==> config.mk <==
export PLATFORM = asap7
export DESIGN_NAME = arb_mux
export DESIGN_NICKNAME = d
export VERILOG_FILES = /design/src/rtl/arb_pkg.sv /design/src/rtl/rr_pick.sv /design/src/rtl/arb_mux.sv
export SDC_FILE = /design/constraint.sdc
export NUM_CORES = 1
export LEC_CHECK = 0
export ABC_CLOCK_PERIOD_IN_PS = 516
export BUFFER_PORTS_ARGS = -buffer_cell BUFx2_ASAP7_75t_R
export CAP_MARGIN = 20
export CORE_MARGIN = 0.5
export CORE_UTILIZATION = 51
export CORNER = BC
export CTS_CLUSTER_DIAMETER = 25
export DETAILED_ROUTE_END_ITERATION = 7
export GPL_ROUTABILITY_DRIVEN = 0
export PLACE_DENSITY = 0.88
export SETUP_SLACK_MARGIN = 20.0
export SYNTH_ARGS = -nofsm -noshare
export SYNTH_HDL_FRONTEND = slang
export SYNTH_SLANG_ARGS = --single-unit
==> constraint.sdc <==
# times in ps, capacitances in fF
create_clock -name clk -period 516 [get_ports clk]
set_clock_uncertainty 20 [all_clocks]
set_input_delay 25.8 -clock clk [delete_from_list [all_inputs] [get_ports clk]]
set_output_delay 25.8 -clock clk [all_outputs]
set_load 1 [all_outputs]
==> src/rtl/arb_pkg.sv <==
// Shared helpers for round-robin arbiters: channel-index width and pointer reset rule.
package arb_pkg;

   function automatic int unsigned sel_w(input int unsigned n);
      return (n <= 1) ? 1 : $clog2(n);
   endfunction

   // Pointer resets to the last channel so channel 0 wins the first search.
   function automatic int unsigned rr_ptr_rst(input int unsigned n);
      return n - 1;
   endfunction

endpackage

==> src/rtl/rr_pick.sv <==
// Combinational round-robin picker: searches ptr+1 .. ptr (wrapping) for the first request.
module rr_pick
   import arb_pkg::*;
#(
   parameter int unsigned N    = 4,
   parameter int unsigned SELW = sel_w(N)
) (
   input  logic [N-1:0]    req,
   input  logic [SELW-1:0] ptr,
   output logic [N-1:0]    grant,
   output logic [SELW-1:0] index,
   output logic            any
);

   always_comb begin
      int unsigned idx;
      grant = '0;
      index = '0;
      any   = 1'b0;
      idx   = 0;
      for (int unsigned k = 1; k <= N; k++) begin
         idx = (int'(ptr) + k) % N;
         if (!any && req[SELW'(idx)]) begin
            any                = 1'b1;
            grant[SELW'(idx)]  = 1'b1;
            index              = SELW'(idx);
         end
      end
   end

endmodule

==> src/rtl/arb_mux.sv <==
// N-channel W-bit round-robin arbitrating mux with a one-entry registered output.
// Define ARB_MUX_LOCK_EN to add in_last/out_last and packet locking.
module arb_mux
   import arb_pkg::*;
#(
   parameter int unsigned N = 4,
   parameter int unsigned W = 32
) (
   input  logic                    clk,
   input  logic                    rst,
   input  logic [N*W-1:0]          in_data,
   input  logic [N-1:0]            in_valid,
   output logic [N-1:0]            in_ready,
`ifdef ARB_MUX_LOCK_EN
   input  logic [N-1:0]            in_last,
   output logic                    out_last,
`endif
   output logic [W-1:0]            out_data,
   output logic [sel_w(N)-1:0]     out_sel,
   output logic                    out_valid,
   input  logic                    out_ready
);

   localparam int unsigned SELW = sel_w(N);
   localparam logic [SELW-1:0] PTR_RST = SELW'(rr_ptr_rst(N));

   logic [SELW-1:0] ptr;
   logic [N-1:0]    eligible;
   logic [N-1:0]    grant;
   logic [SELW-1:0] index;
   logic            any;
   logic            load_en;
   logic [W-1:0]    sel_data;

`ifdef ARB_MUX_LOCK_EN
   logic            lock_act;
   logic [SELW-1:0] lock_ch;
   logic            sel_last;

   always_comb begin
      for (int unsigned i = 0; i < N; i++)
         eligible[i] = in_valid[i] & (~lock_act | (SELW'(i) == lock_ch));
   end

   assign sel_last = |(in_last & grant);
`else
   assign eligible = in_valid;
`endif

   rr_pick #(.N(N), .SELW(SELW)) u_pick (
      .req   (eligible),
      .ptr   (ptr),
      .grant (grant),
      .index (index),
      .any   (any)
   );

   assign load_en  = ~out_valid | out_ready;
   assign in_ready = {N{load_en}} & grant;

   always_comb begin
      sel_data = '0;
      for (int unsigned i = 0; i < N; i++)
         sel_data = sel_data | (in_data[i*W +: W] & {W{grant[i]}});
   end

   always_ff @(posedge clk or posedge rst) begin
      if (rst) begin
         out_valid <= 1'b0;
         out_data  <= '0;
         out_sel   <= '0;
         ptr       <= PTR_RST;
`ifdef ARB_MUX_LOCK_EN
         out_last  <= 1'b0;
         lock_act  <= 1'b0;
         lock_ch   <= '0;
`endif
      end else if (load_en) begin
         if (any) begin
            out_valid <= 1'b1;
            out_data  <= sel_data;
            out_sel   <= index;
            ptr       <= index;
`ifdef ARB_MUX_LOCK_EN
            out_last  <= sel_last;
            lock_act  <= ~sel_last;
            lock_ch   <= index;
`endif
         end else begin
            out_valid <= 1'b0;
         end
      end
   end

endmodule

==> impl_results.md <==
- Status: complete, but fails checks
- Failing checks: negative hold slack
- Psw: 159 uW
- Mapped Cells: roughly 330
- Commonest non-fill, non-tap cell in the layout: BUFx2
- Final setup violation count: 0
- Most frequent cells in the layout: BUFx2 (279), INVx1 (135), DFFASRHQNx1 (37), TIEHIx1 (37), AOI21x1 (35)
- Slew margin rel.: 46.4%
- Largest net degree at the start of global routing: 38
- Global Route Usage Sum: around 14%
- Synth cell types: 27
- # IOs: 174
- Row count: 32
- 1st-iter DRT viols: 80
- Fin. Hold Viols: 1
- Drt pass-1 iters: 4
- Pwr dens: 6960 mW/mm^2
- Fmax: 3160 MHz
- Final min period: approximately 320 ps
- Worst slew pin tran: between 150 and 200 ps
- Top FF cell, synth: DFFASRHQNx1
- Top cell type's share of synthesized area: 34.5%
- Via-to-Cell Ratio: about 6.2
- DRC: 0
- Share of post-route cells with drive strength above 1: 52.3%
- Starting Density: between 50% and 60%
- Most common cell on crit path: AO21x1
- Vias in the first global route: between 4000 and 5000
- Area grow syn2layout: 54.0%
- Final Cycle Share: between 60% and 70%
- Reg2Reg Setup Slack: approximately 220 ps
- Worst reg2reg startpoint: ptr[1]$_DFFE_PP1P_
- Maxcap violations: 0
- Core area: approximately 77 um^2
- Avg Inst Size Synth: 0.122 um^2
- I/O Buffers: ~170
- Die area: ~99 um^2
- Pleak: between 0.02 and 0.03 uW
- Worst Setup Slack, final: ~200 ps
- Dpl ws: roughly 240 ps
- Internal power: around 280 uW
- Via count: 4271
- CTS tree: built
- Dpl hpwl: roughly 750 um
- Max VDD drop: 2.00 mV
- Combinational power share: a little over half
- Antenna Nets Post-Route: 0
- H-tree lvl count: 2
- First-pass GRT wire length: about 1800 um
- Seq cells post-synth: 37
- Setup TNS: 0 ps
- Clock slew at reported path FFs: around 24 ps
- Root Driver: BUFx2
- R2R Path End: out_data[21]$_DFFE_PP0P_
- Critical-path cell list: INVx2 > AO21x1 > AO21x1 > NOR2x1 > BUFx2
- Clock power frac: a little over an eighth
- Post-synth top area cell: DFFASRHQNx1
- Fraction of registers with async set/reset: 100%
- Area contributors post-synth: DFFASRHQNx1 (35%), INVx1 (15%), OA222x2 (14%), AOI22x1 (11%), AOI21x1 (10%)
- Worst reg2reg path depth: 6
- Clock Latency Late Sink: about 38 ps
- Slew Limit Fails: 0
- CP required: between 400 and 500 ps
- RSZ-0062 raised after global routing: no
- Slowest cell on the critical path: AO21x1
- Antenna Cells: 0
- Sw frac: a little over a third
- Die Ht: approximately 9.9 um
- Routed len/inst: roughly 1.6 um
- Worst path max stage delay: 80 ps
- Detailed Route WL: roughly 1100 um
- Seq pwr share: 34.5%
- WS Path Type: flip-flop to output port
- CTS max path bufs: 2
- Clk sinks: 37
- Post-Syn Area: between 40 and 50 um^2
- WHS: -0.269 ps
- CP Max Fanout: 33
- Worst Path Arrival: ~270 ps
- CTS buffer count: 5
- Die Wd: between 9 and 10 um
- Ys Warns: 1
- CP Capture Type: output port
- Register area share after synthesis: roughly 35%
- CP Launch Type: flip-flop
- Hold/Removal Path Class: input pin to async pin
- Gr ovfl total: 0
- Final #Nets: ~760
logic make-up (layout without fill, tap and decap cells):
kind of cell	after synthesis	count (layout)	synth area share (%)
AO/OA/AOI/OAI	115	115	40.0
buffers and inverters	160	420	20.9
flip-flops	37	37	34.5
other	1	37	0.108
AND/OR/NAND/NOR	20	20	4.48
how the worst max path moves through the flow:
| stage | startpoint | endpoint | slack, ps |
|---|---|---|---|
| finish | ptr[1]$_DFFE_PP1P_ | in_ready[2] | 200 |
| global route | ptr[1]$_DFFE_PP1P_ | in_ready[2] | 190 |
| floorplan | ptr[0]$_DFFE_PP1P_ | in_ready[3] | 312 |
| global placement | ptr[0]$_DFFE_PP1P_ | in_ready[3] | 226 |
| CTS | ptr[1]$_DFFE_PP1P_ | in_ready[2] | 201 |
| detailed placement | ptr[1]$_DFFE_PP1P_ | out_data[22]$_DFFE_PP0P_ | 240 |
cells in the mapped netlist, types with 2 or more instances:
master / count
AO21x1: 8
BUFx3: 3
BUFx6f: 8
OA222x2: 32
OAI21x1: 2
AOI21x1: 35
NOR2x1: 5
AO221x1: 2
AND2x2: 4
OR3x1: 2
AOI22x1: 32
BUFx4f: 3
OR2x2: 3
DFFASRHQNx1: 37
NAND2x1: 3
BUFx2: 9
INVx1: 135
power groups by stage:
stage	Sequential (uW)	Clock, uW	Combinational [uW]
after CTS	150	58.9	223
after detailed placement	153	0	190
after global placement	153	0	186
final	150	58.4	227
after floorplan	148	0	140
after global routing	152	61.6	237
layout make-up:
type | count | area, um^2
clock buffers | 7 | 0.612
fillers | 359 | 13.9
inverters | 136 | 5.96
multi-input cells | 135 | 18.1
flip-flops and latches | 37 | 14.0
well taps | 64 | 1.87
tie cells | 37 | 1.62
repair buffers | 277 | 20.4
worst max-delay path: cells and delay by family, from the launching register on:
kind | cells | cell delay [ps]
AO/OA/AOI/OAI | 2 | 95
flip-flops | 1 | 69
buffers and inverters | 2 | 43
AND/OR/NAND/NOR | 1 | 24
per-stage QoR:
step	instances	total power [uW]	hold slack [ps]	cell area, um^2	util, %
floorplan	369	288	10.4	42.2	-
global placement	584	339	18.1	54.4	71.1
detailed placement	586	343	18.4	54.7	71.5
CTS	693	433	3.02	62.6	81.8
global route	693	450	1.62	62.6	81.8
finish	693	436	-0.269	62.6	81.8
state kept, by name (all words and copies together), names as in the netlist:
| signal | count |
|---|---|
| out_data | 32 |
| out_sel | 2 |
| out_valid | 1 |
| ptr | 2 |
metal layers:
metal / routed length, um / track usage [%]
M2: 325 / 27.1
M3: 567 / 30.9
M4: 130 / 3.81
M5: 81 / 5.34
M6: 0 / 0
M7: 0 / 0
what timing repair did:
action	4_1_cts	5_1_grt
resized for setup	0	0
setup buffers	0	0
endpoints found under the hold margin	70	0
setup endpoints to repair	0	0
hold buffers	100	0
Power figures use the tool's default switching activity.
